[config.mk]
export PLATFORM = asap7
export DESIGN_NAME = semaforo_ctrl
export DESIGN_NICKNAME = d
export VERILOG_FILES = /design/src/rtl/semaforo_pkg.sv /design/src/rtl/detector_flanco.sv /design/src/rtl/semaforo_ctrl.sv
export SDC_FILE = /design/constraint.sdc
export NUM_CORES = 1
export LEC_CHECK = 0
export BUFFER_PORTS_ARGS = -buffer_cell BUFx2_ASAP7_75t_R
export CORE_MARGIN = 1
export CORE_UTILIZATION = 45
export CORNER = TC
export DETAILED_ROUTE_END_ITERATION = 12
export GPL_ROUTABILITY_DRIVEN = 1
export PLACE_DENSITY = 0.82
export SETUP_SLACK_MARGIN = 2.0
export SLEW_MARGIN = 0
export SYNTH_ARGS = -nofsm -noshare
export SYNTH_HDL_FRONTEND = slang
export SYNTH_HIERARCHICAL = 1
export SYNTH_MINIMUM_KEEP_SIZE = 0
export SYNTH_SLANG_ARGS = --single-unit
[constraint.sdc]
# times in ps, capacitances in fF
create_clock -name clk -period 200 [get_ports clk]
set_input_delay 30 -clock clk [delete_from_list [all_inputs] [get_ports clk]]
set_output_delay 30 -clock clk [all_outputs]
set_load 5 [all_outputs]
[src/rtl/semaforo_pkg.sv]
// Shared types for the traffic-light controller: state codes, light codes, light payload.
package semaforo_pkg;

    localparam int unsigned LUZ_W = 3;
    localparam int unsigned SEG_W = 4;
    localparam int unsigned EST_W = 3;

    typedef enum logic [EST_W-1:0] {
        NS_VERDE    = 3'd0,
        NS_AMARILLO = 3'd1,
        ROJO_1      = 3'd2,
        EO_VERDE    = 3'd3,
        EO_AMARILLO = 3'd4,
        ROJO_2      = 3'd5,
        PEATON      = 3'd6
    } estado_t;

    // Light codes are {rojo, amarillo, verde}
    localparam logic [LUZ_W-1:0] ROJO     = 3'b100;
    localparam logic [LUZ_W-1:0] AMARILLO = 3'b010;
    localparam logic [LUZ_W-1:0] VERDE    = 3'b001;

    typedef struct packed {
        logic [LUZ_W-1:0] ns;
        logic [LUZ_W-1:0] eo;
    } luces_t;

    // Road lights shown in a given state; everything not green/yellow is red
    function automatic luces_t luces_de(estado_t s);
        luces_t l;
        l.ns = ROJO;
        l.eo = ROJO;
        case (s)
            NS_VERDE:    l.ns = VERDE;
            NS_AMARILLO: l.ns = AMARILLO;
            EO_VERDE:    l.eo = VERDE;
            EO_AMARILLO: l.eo = AMARILLO;
            default:     ;
        endcase
        return l;
    endfunction

endpackage

[src/rtl/detector_flanco.sv]
// Rising-edge detector for the slow clk_n, sampled as data in the clk domain.
// History resets high so a clk_n already high at reset release does not tick.
module detector_flanco (
    input  logic clk,
    input  logic rst,
    input  logic clk_n,
    output logic tick_c
);

    logic prev;

    always_ff @(posedge clk) begin
        if (rst) begin
            prev <= 1'b1;
        end else begin
            prev <= clk_n;
        end
    end

    assign tick_c = clk_n & ~prev;

endmodule

[src/rtl/semaforo_ctrl.sv]
// Two-road traffic-light controller with optional pedestrian phase.
// Pedestrian request/phase enabled by defining SEMAFORO_PEATON_EN.
module semaforo_ctrl
    import semaforo_pkg::*;
#(
    parameter int unsigned T_VERDE     = 5,
    parameter int unsigned T_AMARILLO  = 2,
    parameter int unsigned T_TODO_ROJO = 1,
    parameter int unsigned T_PEATON    = 4
) (
    input  logic             clk,
    input  logic             rst,
    input  logic             clk_n,
    input  logic             boton,
    output logic [LUZ_W-1:0] luz_ns,
    output logic [LUZ_W-1:0] luz_eo,
    output logic             peaton,
    output logic [SEG_W-1:0] seg_rest,
    output logic [EST_W-1:0] estado
);

    estado_t state;
    estado_t next_state;
    logic    tick;
    logic    fin_fase_c;
    luces_t  luces_nxt_c;
    logic    pend;

    detector_flanco u_detector (
        .clk    (clk),
        .rst    (rst),
        .clk_n  (clk_n),
        .tick_c (tick)
    );

    // Value seg_rest takes on entry to a state (duration minus one)
    function automatic logic [SEG_W-1:0] carga(estado_t s);
        logic [SEG_W-1:0] v;
        case (s)
            NS_VERDE, EO_VERDE:       v = SEG_W'(T_VERDE - 1);
            NS_AMARILLO, EO_AMARILLO: v = SEG_W'(T_AMARILLO - 1);
            ROJO_1, ROJO_2:           v = SEG_W'(T_TODO_ROJO - 1);
            PEATON:                   v = SEG_W'(T_PEATON - 1);
            default:                  v = SEG_W'(T_VERDE - 1);
        endcase
        return v;
    endfunction

    assign fin_fase_c = tick && (seg_rest == '0);

`ifdef SEMAFORO_PEATON_EN
    // Request latch: any sample outside PEATON sets it, entering PEATON clears it
    always_ff @(posedge clk) begin
        if (rst) begin
            pend <= 1'b0;
        end else if (next_state == PEATON && state != PEATON) begin
            pend <= 1'b0;
        end else if (boton && state != PEATON) begin
            pend <= 1'b1;
        end
    end
`else
    logic unused_boton;
    assign unused_boton = boton;
    assign pend         = 1'b0;
`endif

    // State register
    always_ff @(posedge clk) begin
        if (rst) begin
            state <= NS_VERDE;
        end else begin
            state <= next_state;
        end
    end

    // Next state: move only on the tick that finds the phase counter at zero
    always_comb begin
        next_state = state;
        if (fin_fase_c) begin
            case (state)
                NS_VERDE:    next_state = NS_AMARILLO;
                NS_AMARILLO: next_state = ROJO_1;
                ROJO_1:      next_state = EO_VERDE;
                EO_VERDE:    next_state = EO_AMARILLO;
                EO_AMARILLO: next_state = ROJO_2;
                ROJO_2:      next_state = pend ? PEATON : NS_VERDE;
                PEATON:      next_state = NS_VERDE;
                default:     next_state = NS_VERDE;
            endcase
        end
    end

    // Phase timer
    always_ff @(posedge clk) begin
        if (rst) begin
            seg_rest <= SEG_W'(T_VERDE - 1);
        end else if (tick) begin
            if (seg_rest != '0) begin
                seg_rest <= seg_rest - SEG_W'(1);
            end else begin
                seg_rest <= carga(next_state);
            end
        end
    end

    assign luces_nxt_c = luces_de(next_state);

    // Lights are registered from the next state so they change with the state
    always_ff @(posedge clk) begin
        if (rst) begin
            luz_ns <= VERDE;
            luz_eo <= ROJO;
        end else begin
            luz_ns <= luces_nxt_c.ns;
            luz_eo <= luces_nxt_c.eo;
        end
    end

`ifdef SEMAFORO_PEATON_EN
    always_ff @(posedge clk) begin
        if (rst) begin
            peaton <= 1'b0;
        end else begin
            peaton <= (next_state == PEATON);
        end
    end
`else
    assign peaton = 1'b0;
`endif

    assign estado = state;

endmodule

==> results, run 1 <==
- Data on the critical path arrives at its endpoint at 244 ps.
- The synthesized instance count is 85.
- The first detailed-routing pass took 2 iterations.
- The final wirelength is 210 um.
- The minimum period implied by the final worst setup slack is 212.5 ps.
- The net count of the finished layout is 129.
- The worst register-to-register path has a setup slack of -13 ps.
- The width of the die is 6.839 um.
- The area growth from synthesis to layout is 46.89%.
- The clock latency reported for the late side of the worst-skew pair is 43 ps.
- The peak ir drop on the vdd network is 0.004884 V.
- The run finished, with violations left.
- The post-synthesis cell type count is 23.
- The tightest hold margin is 19.09 ps.
- Setup violations remaining at the end of the flow were counted as 9.
- The clock slew at the register clock pins of the worst setup and hold paths is 28 ps.
- The initial core utilization is 47.78%.
- Measured against its own limit, the worst slew margin works out to 86.60%.
- The synthesized netlist net count is 89.
- The share of layout cells above drive strength 1 is 57.26%.
- The routability congestion estimate is 0.4895.
- Global routing consumed, over all layers together, 5.489% of the routing resources.
- The detail route stage leaves a number of antenna-violating nets equal to 0.
- Setup repair after global routing could not meet its margin everywhere.
- The TritonCTS clock tree is done.
- The share of the Yosys chip area taken by registers is 38.73%.
- The leakage component of the power is 18.10 nW.
- The count of clock tree sinks is 14.
- The path type of the worst min-delay path is in2reg.
- The clock passes through at most 2 buffers.
- Max-cap violations in this run came to 0.
- The die boundary height is 6.839 um.
- The number of failing hold endpoints at the final stage is 0.
- For this design the total switching power over the nets is 0.04864 mW.
- Sequential cells burn 49.8% of the power.
- The number of buffers inserted during clock tree synthesis is 3.
- After filler insertion, the fill cell instance count of the layout stands at 96.
- Net switching is 27.45% of the power.
- For the pin with the worst max-slew slack, the measured transition is 42.88 ps.
- The number of global-route vias before repair came to 829.
- The post-route fraction of the period consumed by the critical path is 106.3%.
- The standard-cell row count is 17.
- The worst setup path is of the reg2reg kind.
- The checks that failed: setup timing.
- The share of power burned in combinational logic is 20.3%.
- The first global-routing pass estimated 321 um of wire.
- The number of hold buffers added after CTS was 0.
- In the routed layout, each cell is associated on average with a via count of 5.608.
- The design internal power is 0.1285 mW.
- During synthesis, Yosys emitted a total of 33 warnings.
- The maximum operating frequency is 4705 MHz.
- The final routed DRC violation total is 0.
- The tree is rooted in a BUFx2.
- The average instance in the mapped netlist occupies 0.1240 um2.
- After detailed routing, the average wire length per cell comes to 1.329 um.
- Port buffering added 15 buffers.
- After legalization and detailed placement, the total HPWL measured 140.5 um.
- The final count of pins violating max slew is 0.
- In the post-route analysis, the smallest setup slack over all paths is -12.54 ps.
- The total congestion overflow is 0.
- The die covers 46.77 um2.
- The number of register bits inferred by synthesis is 14.
- Timing analysis after detailed placement gives a worst setup slack of -18.92 ps.
- Pin placement for this block handled 18 I/O pins.
- 0 antenna diodes ended up in the layout.
- The data required time at the worst endpoint is 231 ps.
- The critical path endpoint category is a flop.
- In the final layout, the multi-input gates occupy 5.540 um2.
- The summed instance area of the synthesized netlist is 10.54 um2.
- Summing over every cut layer, the via total after detailed routing is 886.
- The placeable core area is 22.06 um2.
- The pin count of the biggest net entering global routing is 13.
- STA classifies the critical path startpoint as a flop.
- Along the worst path, the maximum fanout reaches 6.
- In this run the number of H-tree levels came out at 1.
- Registers take 4.082 um2.
- Dividing total power by cell area gives a power density of 11440 mW/mm2.
- The number of DRC markers after the initial detailed-route iteration is 19.
- The clock share of power is 29.9%.
- The worst clock skew on the final layout is 3.282 ps.
## layout make-up
type	count	area share, %
clock buffers	4	2.166
multi-input cells	49	35.78
flip-flops and latches	14	26.37
repair buffers	40	23.92
well taps	34	6.403
tie cells	1	0.2825
inverters	16	5.085
## cell usage in the layout, fill, tap and decap left out, drive strengths merged
| master | instances |
|---|---|
| AND2 | 4 |
| AND3 | 7 |
| AND4 | 2 |
| AND5 | 1 |
| AO21 | 4 |
| AOI21 | 2 |
| AOI211 | 2 |
| BUF | 44 |
| DFFHQN | 14 |
| INV | 16 |
| NAND2 | 3 |
| NOR2 | 4 |
| NOR3 | 2 |
| OA21 | 7 |
| OA211 | 3 |
| OR2 | 1 |
| OR3 | 4 |
| OR4 | 2 |
| TIELO | 1 |
| XOR2 | 1 |
## logic make-up (layout without fill, tap and decap cells)
kind of cell    Yosys count  count (layout)  synth area share [%]
compound gates           18              18                 18.95
xor+xnor                  1               1                 1.521
buf+inv                  21              60                 10.51
flops                    14              14                 38.73
other cells               1               1                0.4149
simple gates             30              30                 29.88
## power groups by stage
stage	clock, mW	sequential [mW]	combinational (mW)
floorplan	0	0.0919	0.0231
global placement	0	0.0917	0.0311
detailed placement	0	0.0918	0.0316
CTS	0.0526	0.0880	0.0339
global route	0.0548	0.0884	0.0372
finish	0.0530	0.0882	0.0360
## registers in the layout, summed over array words and instances, names as in the netlist
name and count:
luz_eo 3, luz_ns 3, estado 3, seg_rest 4, u_detector/prev 1
## per-stage QoR
stage	setup TNS, ps	total power [mW]	area, um2	util, %	std cells
finish	-66.96	0.1772	15.48	70.19	158
global route	-99.86	0.1804	15.48	70.19	158
CTS	-61.90	0.1745	14.96	67.81	156
detailed placement	-108.5	0.1234	13.68	62.00	144
global placement	-89.62	0.1229	13.68	62.00	144
floorplan	-84.25	0.1150	10.60	-	85
## final timing paths
path,startpoint,to,cells after the start
max reg2reg,seg_rest[1],luz_eo[0],4
max,seg_rest[1],luz_eo[0],4
min reg2reg,estado[1],luz_eo[0],2
min,rst,seg_rest[1],3
## timing repair
action,CTS,global route
endpoints found under the hold margin,0,0
setup buffers,8,2
pin swaps,8,8
setup endpoints to repair,14,17
gates resized for setup,6,13
## layer usage
metal / up-vias / wire [um] / global-route usage [%]
M1: 356 / - / -
M2: 471 / 76 / 11.16
M3: 51 / 107 / 11.48
M4: 8 / 22 / 2.669
M5: 0 / 4 / 1.366
M6: 0 / 0 / 0
M7: - / 0 / 0
## worst max-delay path, stage by stage (launching register included)
cell	delay, ps
DFFHQNx1	69
AND5x2	56
AND2x2	24
OA21x2	22
AND3x2	28
## cell usage after synthesis, drive strengths merged
| master | n | area [um2] |
|---|---|---|
| TIELO | 1 | 0.04374 |
| NOR2 | 4 | 0.3499 |
| NAND2 | 3 | 0.2624 |
| AND3 | 7 | 0.6415 |
| OA21 | 7 | 0.7144 |
| XOR2 | 1 | 0.1604 |
| DFFHQN | 14 | 4.082 |
| AND4 | 2 | 0.2041 |
| OR2 | 1 | 0.1750 |
| INV | 16 | 0.7290 |
| OA211 | 3 | 0.3499 |
| AND5 | 1 | 0.2916 |
| OR3 | 4 | 0.3499 |
| AND2 | 4 | 0.3499 |
| AOI211 | 2 | 0.3499 |
| AOI21 | 2 | 0.2333 |
| NOR3 | 2 | 0.3208 |
| AO21 | 4 | 0.3499 |
| BUF | 5 | 0.3791 |
| OR4 | 2 | 0.2041 |
Note: power is estimated with default switching activity, not from simulation.
==> inputs of run 2 (changes only) <==
--- a/config.mk
+++ b/config.mk
@@ -5,13 +5,14 @@
 export SDC_FILE = /design/constraint.sdc
 export NUM_CORES = 1
 export LEC_CHECK = 0
+export ABC_AREA = 1
 export BUFFER_PORTS_ARGS = -buffer_cell BUFx2_ASAP7_75t_R
 export CORE_MARGIN = 1
 export CORE_UTILIZATION = 45
 export CORNER = TC
 export DETAILED_ROUTE_END_ITERATION = 12
 export GPL_ROUTABILITY_DRIVEN = 1
-export PLACE_DENSITY = 0.82
+export PLACE_DENSITY = 0.81
 export SETUP_SLACK_MARGIN = 2.0
 export SLEW_MARGIN = 0
 export SYNTH_ARGS = -nofsm -noshare
==> run 2 against run 1 <==
  * The flow still finishes with violations (setup timing)
  * Synthesized cell count is 11% higher
  * Die area is 5.3% higher
  * Power is 1.0% lower
  * Largest cell class unchanged
  * Global-route usage hardly changed
  * Wire length is 8.1% lower
  * Sequential cell count stayed put
  * Core utilization is 2.4 points lower
  * Setup slack worse by 26 ps
  * Hold slack worse by 14 ps
  * Sequential power is 2% lower
  * Critical endpoint is now seg_rest[2]
  * Highest routed layer unchanged
  * Non-clock buffer count is 1 higher
  * Combinational power is 3% higher
==> results, run 2 <==
- The power per cell area is 10710 mW/mm2 (-6.4%).
- The peak ir drop on the vdd network came to 0.004360 V (-11%).
- The path type of the worst min-delay path is in2reg.
- The initial core utilization is 46.92% (-0.86 points).
- The flip-flop count of the largest register after layout came to 4 (unchanged).
- The filler cell count is 121 (+26%).
- The buffer depth of the longest clock path came to 2 (unchanged).
- The share of synthesized registers carrying an async set or reset is 0% (unchanged).
- The antenna diode count was 0 (unchanged).
- The maximum fanout count along the critical path is 5 (-1).
- The first-pass GRT wire length is 348 um (+8.4%).
- The number of buffers inserted during clock tree synthesis is 3 (unchanged).
- The placeable core area is 24.14 um2 (+9.5%).
- The sequential cell area fraction in the yosys report is 36.04% (-2.7 points).
- The ratio of routed vias to standard cells is 5.193 (-7.4%).
- The minimum period implied by the final worst setup slack is 238.1 ps (+25.57 ps).
- STA classifies the critical path endpoint as a flop.
- The count of placed standard cells including taps came to 161 (+12%).
- The area occupied by multi-input gates came to 5.803 um2 (+4.7%).
- The final instance count without filler cells is 171 (+8.2%).
- The half-perimeter wire length after placement is 156.1 um (+11%).
- The number of warnings issued by yosys is 33 (unchanged).
- The mean cell area of the mapped netlist is 0.1205 um2 (-2.8%).
- The standard-cell row count is 18 (+1).
- The number of register bits inferred by synthesis is 14 (unchanged).
- The pin count of the biggest net entering global routing is 9 (-4).
- The width of the die is 7.017 um (+2.6%).
- The total congestion overflow was 0 (unchanged).
- Setup repair after global routing could not meet its margin everywhere.
- The post-synthesis cell type count is 22 (-4.3%).
- The relative slew slack is 80.75% (-5.9 points).
- The leakage component of the power is 19.51 nW (+7.8%).
- The final wirelength came to 193 um (-8.1%).
- The count of endpoints failing setup in the final report is 13 (+4).
- The register with the most flip-flops in the final layout is seg_rest.
- The clock slew at the register clock pins of the worst setup and hold paths came to 27 ps (about the same).
- The flow ran to the end, but the final reports show violations.
- The post-route setup TNS is -268.1 ps (-201.1 ps).
- The cell area after layout is 16.37 um2 (+5.7%).
- The TritonCTS clock tree is done.
- The register area is 4.082 um2 (unchanged).
- The launching element type of the critical path is a flop.
- The final net count is 140 (+8.5%).
- The master cell of the clock root buffer is BUFx2.
- The summed instance area of the synthesized netlist is 11.33 um2 (+7.5%).
- The number of failing hold endpoints at the final stage is 0 (unchanged).
- The maximum operating frequency is 4200 MHz (-11%).
- The I/O pin count came to 18 (unchanged).
- The transition time at the pin with the least slew margin was 61.61 ps (+18.73 ps).
- The worst clock skew on the final layout is 3.706 ps (+0.4245 ps).
- The data required time at the worst endpoint is 239 ps (+7 ps).
- The total via count after detailed routing was 888 (+0.23%).
- The number of DRC markers after the initial detailed-route iteration is 3 (-16).
- The total global routing track utilization is 5.516% (+0.027 points).
- In the layout the commonest cells are 24 x BUFx3, 15 x INVx1, 14 x OAI21x1, 14 x DFFHQNx1, 12 x BUFx2.
- In the post-synthesis netlist, the biggest area contributors are DFFHQNx1 36%, OAI21x1 14%, INVx1 6.6%.
- The number of violations of the max-capacitance limit came to 0 (unchanged).
- The clock latency reported for the late side of the worst-skew pair is 43 ps (about the same).
- The area share of the largest cell type after synthesis is 36.04% (-2.7 points).
- The die boundary height is 7.017 um (+2.6%).
- The area growth from synthesis to layout is 44.53%.
- The post-route core utilization is 67.81% (-2.4 points).
- The synthesized netlist net count was 98 (+10%).
- The final reports fail on setup timing.
- The top cell type by total area after synthesis is DFFHQNx1.
- The die area is 49.24 um2 (+5.3%).
- The average detailed-routed wire length per instance is 1.129 um (-15%).
- The placed instance area is 14.86 um2 (+8.6%).
- The count of hold-fix buffers inserted at cts is 0 (unchanged).
- The share of layout cells above drive strength 1 came to 51.11% (-6.1 points).
- The tightest hold margin is 5.177 ps (-13.92 ps).
- By instance count, the leading cell after synthesis is INVx1.
- The total of buffers placed on input and output ports is 15 (unchanged).
- The number of routed nets with antenna violations came to 0 (unchanged).
- The data arrival at the endpoint of the critical path is 277 ps (+33 ps).
- The count of clock tree sinks came to 14 (unchanged).
- The number of global-route vias before repair is 868 (+4.7%).
- The post-route fraction of the period consumed by the critical path is 119.1% (+13 points).
- The number of levels in the clock H-tree was 1 (unchanged).
- The synthesized instance count was 94 (+11%).
- The routability congestion estimate was 0.4920 (+0.51%).
- The final worst slack is -38.11 ps (-25.57 ps).
- By count the netlist is led by 17 x INVx1, 14 x DFFHQNx1, 14 x OAI21x1, 7 x NOR2x1, 6 x INVx2.
- The type of the worst setup path is reg2reg.
- The final count of pins violating max slew came to 0 (unchanged).
- The final routed DRC violation total is 0 (unchanged).
- Leaving out fill and tap cells, the most frequent cell in the layout is BUFx3.
- The number of detailed-route iterations in the first pass is 2 (unchanged).
- The commonest register cell after synthesis is DFFHQNx1.
-- run 2: cells by family (layout without fill, tap and decap cells) --
| logic type | count (synthesis) | count (layout) | synth area share [%] |
|---|---|---|---|
| AO/OA/AOI/OAI | 26 | 26 | 25.74 |
| XOR/XNOR | 1 | 1 | 1.416 |
| buffers and inverters | 27 | 68 | 13.38 |
| flip-flops | 14 | 14 | 36.04 |
| other | 1 | 1 | 0.3861 |
| AND/OR/NAND/NOR | 25 | 25 | 23.04 |
-- run 2: path summary, 6_finish.rpt --
kind,start,to,slack (ps),cells past startpoint
worst max-delay path,u_detector/prev,seg_rest[2],-38,10
worst min-delay path,rst,estado[1],5,2
worst max register to register,u_detector/prev,seg_rest[2],-38,10
worst min register to register,seg_rest[3],seg_rest[3],86,2
-- run 2: what timing repair did --
item,in CTS,in global routing
pin swaps,10,2
setup buffers,6,3
endpoints found under the hold margin,0,0
endpoints found under the setup margin,17,18
resized for setup,19,3
-- run 2: area by class of cell --
cell class / instances / share of cell area [%]
Timing Repair Buffer: 41 / 23.95
Clock buffer: 4 / 2.048
Tap cell: 36 / 6.411
Sequential cell: 14 / 24.93
Inverter: 23 / 6.946
Multi-Input combinational cell: 52 / 35.44
Tie cell: 1 / 0.2671
-- run 2: critical path, cell delays in order (launching register included) --
cell	delay, ps
DFFHQNx1	58
AND2x4	27
NAND2x2	17
NOR2x2	14
NAND2x2	19
BUFx3	22
OAI21x1	12
NAND2x1	22
OAI21x1	16
AOI21x1	15
OAI21x1	10
-- run 2: power breakdown --
group	leakage, nW	total, mW	switching [mW]	internal (mW)
logic	16.1	0.0371	0.0196	0.0175
registers	3.07	0.0868	0.00178	0.0850
clock network	0.341	0.0515	0.0270	0.0245
-- run 2: per-layer routing --
metal,track usage [%],vias to the layer above,wire (um)
M2,10.04,471,70
M3,12.14,41,102
M6,0,0,0
M7,0,-,0
M4,3.454,10,18
M1,-,366,-
M5,1.206,0,2
-- run 2: through the flow --
| stage | setup WS [ps] | power, mW |
|---|---|---|
| 4_1_cts | -32.82 | 0.1752 |
| 6_report | -38.11 | 0.1754 |
| 3_3_place_gp | -28.24 | 0.1216 |
| 5_1_grt | -46.79 | 0.1811 |
| 2_1_floorplan | -39.71 | 0.1135 |
| 3_5_place_dp | -33.34 | 0.1220 |
==> inputs of run 3 (changes only) <==
--- a/config.mk
+++ b/config.mk
@@ -8,15 +8,13 @@
 export ABC_AREA = 1
 export BUFFER_PORTS_ARGS = -buffer_cell BUFx2_ASAP7_75t_R
 export CORE_MARGIN = 1
-export CORE_UTILIZATION = 45
+export CORE_UTILIZATION = 25
 export CORNER = TC
 export DETAILED_ROUTE_END_ITERATION = 12
 export GPL_ROUTABILITY_DRIVEN = 1
-export PLACE_DENSITY = 0.81
+export PLACE_DENSITY = 0.56
 export SETUP_SLACK_MARGIN = 2.0
 export SLEW_MARGIN = 0
 export SYNTH_ARGS = -nofsm -noshare
 export SYNTH_HDL_FRONTEND = slang
-export SYNTH_HIERARCHICAL = 1
-export SYNTH_MINIMUM_KEEP_SIZE = 0
 export SYNTH_SLANG_ARGS = --single-unit
==> run 3 against run 2 <==
  * The run still ends with setup timing unresolved
  * Setup slack improved by 4.5 ps
  * Synthesized cell count decreased by 4.3%
  * Sequential cell count unchanged
  * First-iteration DRC count increased to 3.7 times the previous value
  * Global-route usage decreased by 1.8 points
  * Final cell count increased by 6.4%
  * Hold slack improved by 1.9 ps
  * Via count decreased by 8.1%
  * Critical path depth decreased by 1
  * Clock power increased by 4%
  * Highest routed layer unchanged
==> results, run 3 <==
- The final net count is 139 (-0.71%).
- The total global routing track utilization came to 3.751% (-1.8 points).
- In this run the worst setup path terminates at seg_rest[0].
- In this run the worst hold path is classified as in2reg.
- The width of the die was 8.696 um (+24%).
- The data arrival at the endpoint of the critical path is 265 ps (-12 ps).
- The reg-to-reg startpoint is seg_rest[2].
- In the synthesized netlist the dominant register cell turns out to be DFFHQNx1.
- The worst clock skew on the final layout came to 3.497 ps (-0.2092 ps).
- In the post-synthesis netlist, the cell with the most instances is INVx1.
- The number of routed nets with antenna violations is 0 (unchanged).
- From synthesis to final layout, the design area changed by 50.59%.
- The relative slew slack is 82.97% (+2.2 points).
- The clock latency reported for the late side of the worst-skew pair is 43 ps (about the same).
- The cell depth of the worst flop-to-flop path was 9 (-1).
- The share of synthesized registers carrying an async set or reset came to 0% (unchanged).
- The final count of pins violating max slew is 0 (unchanged).
- The reg2reg setup slack is -34 ps (+4 ps).
- The initial core utilization is 26.05% (-21 points).
- The summed instance area of the synthesized netlist was 11.21 um2 (-1.0%).
- TritonCTS built the clock tree.
- The checks that failed: setup timing.
- Signal routing reaches up to M5.
- The count of hold-fix buffers inserted at cts is 0 (unchanged).
- Leaving out fill and tap cells, the most frequent cell in the layout is BUFx3.
- The worst setup path is captured at a flop.
- In the post-synthesis netlist, the biggest area contributors are DFFHQNx1 36%, OAI21x1 11%, NAND2x2 9.1%.
- The power per cell area is 10670 mW/mm2 (-0.38%).
- The number of levels in the clock H-tree is 1 (unchanged).
- The number of register bits inferred by synthesis is 14 (unchanged).
- The half-perimeter wire length after placement is 169.5 um (+8.6%).
- The number of detailed-route iterations in the first pass is 2 (unchanged).
- The peak ir drop on the vdd network came to 0.002204 V (-49%).
- The pin count of the biggest net entering global routing came to 9 (unchanged).
- The transition time at the pin with the least slew margin came to 54.51 ps (-7.096 ps).
- The minimum period implied by the final worst setup slack came to 233.6 ps (-4.489 ps).
- The sequential cell area fraction in the yosys report is 36.41% (+0.37 points).
- The post-route core utilization was 39.23% (-29 points).
- The antenna diode count came to 0 (unchanged).
- The area share of the largest cell type after synthesis was 36.41% (+0.37 points).
- STA classifies the critical path startpoint as a flop.
- The total congestion overflow was 0 (unchanged).
- The run finished, with violations left.
- The endpoint identified for the worst register-to-register timing path is seg_rest[0].
- The synthesized design spends more area on one cell type than any other, namely DFFHQNx1.
- The average detailed-routed wire length per instance is 1.165 um (+3.2%).
- The number of warnings issued by yosys is 1 (-97%).
- The pre-CTS worst setup slack is -39.84 ps (-6.498 ps).
- The number of buffers inserted during clock tree synthesis was 3 (unchanged).
- The synthesized netlist net count came to 94 (-4.1%).
- The final wirelength is 212 um (+9.8%).
- The launch point of the worst hold path is rst.
- The mean cell area of the mapped netlist was 0.1246 um2 (+3.4%).
- The count of clock tree sinks is 14 (unchanged).
- The number of DRC markers after the initial detailed-route iteration is 11 (+8).
- The data required time at the worst endpoint was 231 ps (-8 ps).
- The synthesized instance count is 90 (-4.3%).
- The type of the worst setup path is reg2reg.
- In this run the clock root is driven by a BUFx2.
- The routability congestion estimate was 0.4878 (-0.85%).
- Counting instances in the post-synthesis netlist gives the leading cell types as 19 x INVx1, 14 x DFFHQNx1, 11 x OAI21x1, 9 x NAND2x1, 7 x NAND2x2.
- The share of layout cells above drive strength 1 was 56.72% (+5.6 points).
- The total of buffers placed on input and output ports is 15 (unchanged).
- The leakage component of the power is 19.41 nW (-0.53%).
- The I/O pin count is 18 (unchanged).
- The post-route fraction of the period consumed by the critical path is 116.8% (-2.2 points).
- The first-pass GRT wire length was 356 um (+2.3%).
- The maximum operating frequency is 4280 MHz (+1.9%).
- The final routed DRC violation total is 0 (unchanged).
- Setup repair after global routing could not meet its margin everywhere.
- The die area is 75.62 um2 (+54%).
- The standard-cell row count is 24 (+6).
- The clock slew at the register clock pins of the worst setup and hold paths came to 28 ps (+2 ps).
- The ratio of routed vias to standard cells is 4.484 (-14%).
- The total via count after detailed routing is 816 (-8.1%).
- The count of placed standard cells including taps is 167 (+3.7%).
- The post-route setup TNS is -251.0 ps (+17.06 ps).
- The buffer depth of the longest clock path is 2 (unchanged).
- The number of global-route vias before repair is 826 (-4.8%).
- The count of endpoints failing setup in the final report is 12 (-1).
- The M3 routed wirelength is 107 um (+4.9%).
- The maximum fanout count along the critical path is 4 (-1).
- The largest register by flop count is seg_rest.
- The number of violations of the max-capacitance limit is 0 (unchanged).
- The flip-flop count of the largest register after layout is 4 (unchanged).
- The top cell types in the final layout, fill and taps aside, are 25 x BUFx3, 14 x DFFHQNx1, 13 x INVx1, 13 x BUFx2, 11 x OAI21x1.
- The die boundary height came to 8.696 um (+24%).
- The routed wire length on M4 is 23 um (+28%).
- The number of failing hold endpoints at the final stage is 0 (unchanged).
- The post-synthesis cell type count was 21 (-4.5%).
- The final worst slack came to -33.62 ps (+4.489 ps).
- The placeable core area is 43.04 um2 (+78%).
- The final instance count without filler cells is 182 (+6.4%).
- The wire length the detailed router placed on M2 was 76 um (+8.6%).
- The launching instance or port of the critical path is seg_rest[2].
## run 3: area by class of cell
class / instances / area [um2]
multi-input cells: 53 / 6.109
well taps: 48 / 1.400
flip-flops and latches: 14 / 4.082
fillers: 219 / 26.16
tie cells: 1 / 0.04374
repair buffers: 41 / 3.791
clock buffers: 4 / 0.3353
inverters: 21 / 1.123
## run 3: through the flow
stage	cell area [um2]	power, mW	hold WS (ps)
after detailed placement	15.00	0.1228	57.79
final	16.88	0.1802	7.069
after global placement	15.00	0.1225	57.64
after CTS	16.39	0.1786	5.574
after floorplan	11.27	0.1135	26.27
after global routing	16.88	0.1859	5.547
## run 3: routing by layer
layer	up-vias	GRT usage [%]
M1	358	-
M2	414	7.157
M3	36	7.629
M4	8	2.539
M5	0	0.9050
M6	0	0
M7	-	0
## run 3: how the worst min path moves through the flow
stage | to | cells after the start
after global placement | estado[1] | 2
after detailed placement | estado[1] | 2
after global routing | estado[1] | 2
final | estado[1] | 2
after floorplan | estado[2] | 1
after CTS | estado[1] | 2
## run 3: report_power, final
| part | leakage (nW) | switching (mW) | internal [mW] |
|---|---|---|---|
| Sequential | 3.07 | 0.00174 | 0.0850 |
| Combinational | 16.0 | 0.0214 | 0.0187 |
| Clock | 0.341 | 0.0288 | 0.0246 |
| Total | 19.4 | 0.0520 | 0.128 |
## run 3: kinds of logic (layout without fill, tap and decap cells)
family / count (synthesis) / in the layout / share of synthesized area (%)
and+or+nand+nor: 32 / 32 / 33.29
buffers and inverters: 22 / 66 / 9.233
AOI/OAI and AO/OA: 21 / 21 / 20.68
DFF: 14 / 14 / 36.41
other: 1 / 1 / 0.3901
## run 3: worst max-delay path, cell delays in order, from the launching register on
cell	delay (ps)
DFFHQNx1	66
NAND2x2	25
INVx3	11
NAND2x2	17
OAI21x1	16
NAND2x2	24
NAND2x2	17
NOR2x1	17
OAI21x1	13
AOI21x1	12
## run 3: what timing repair did
item | 4_1_cts | 5_1_grt
setup buffers | 8 | 4
pin swaps | 6 | 3
endpoints found under the setup margin | 17 | 17
gates resized for setup | 21 | 6
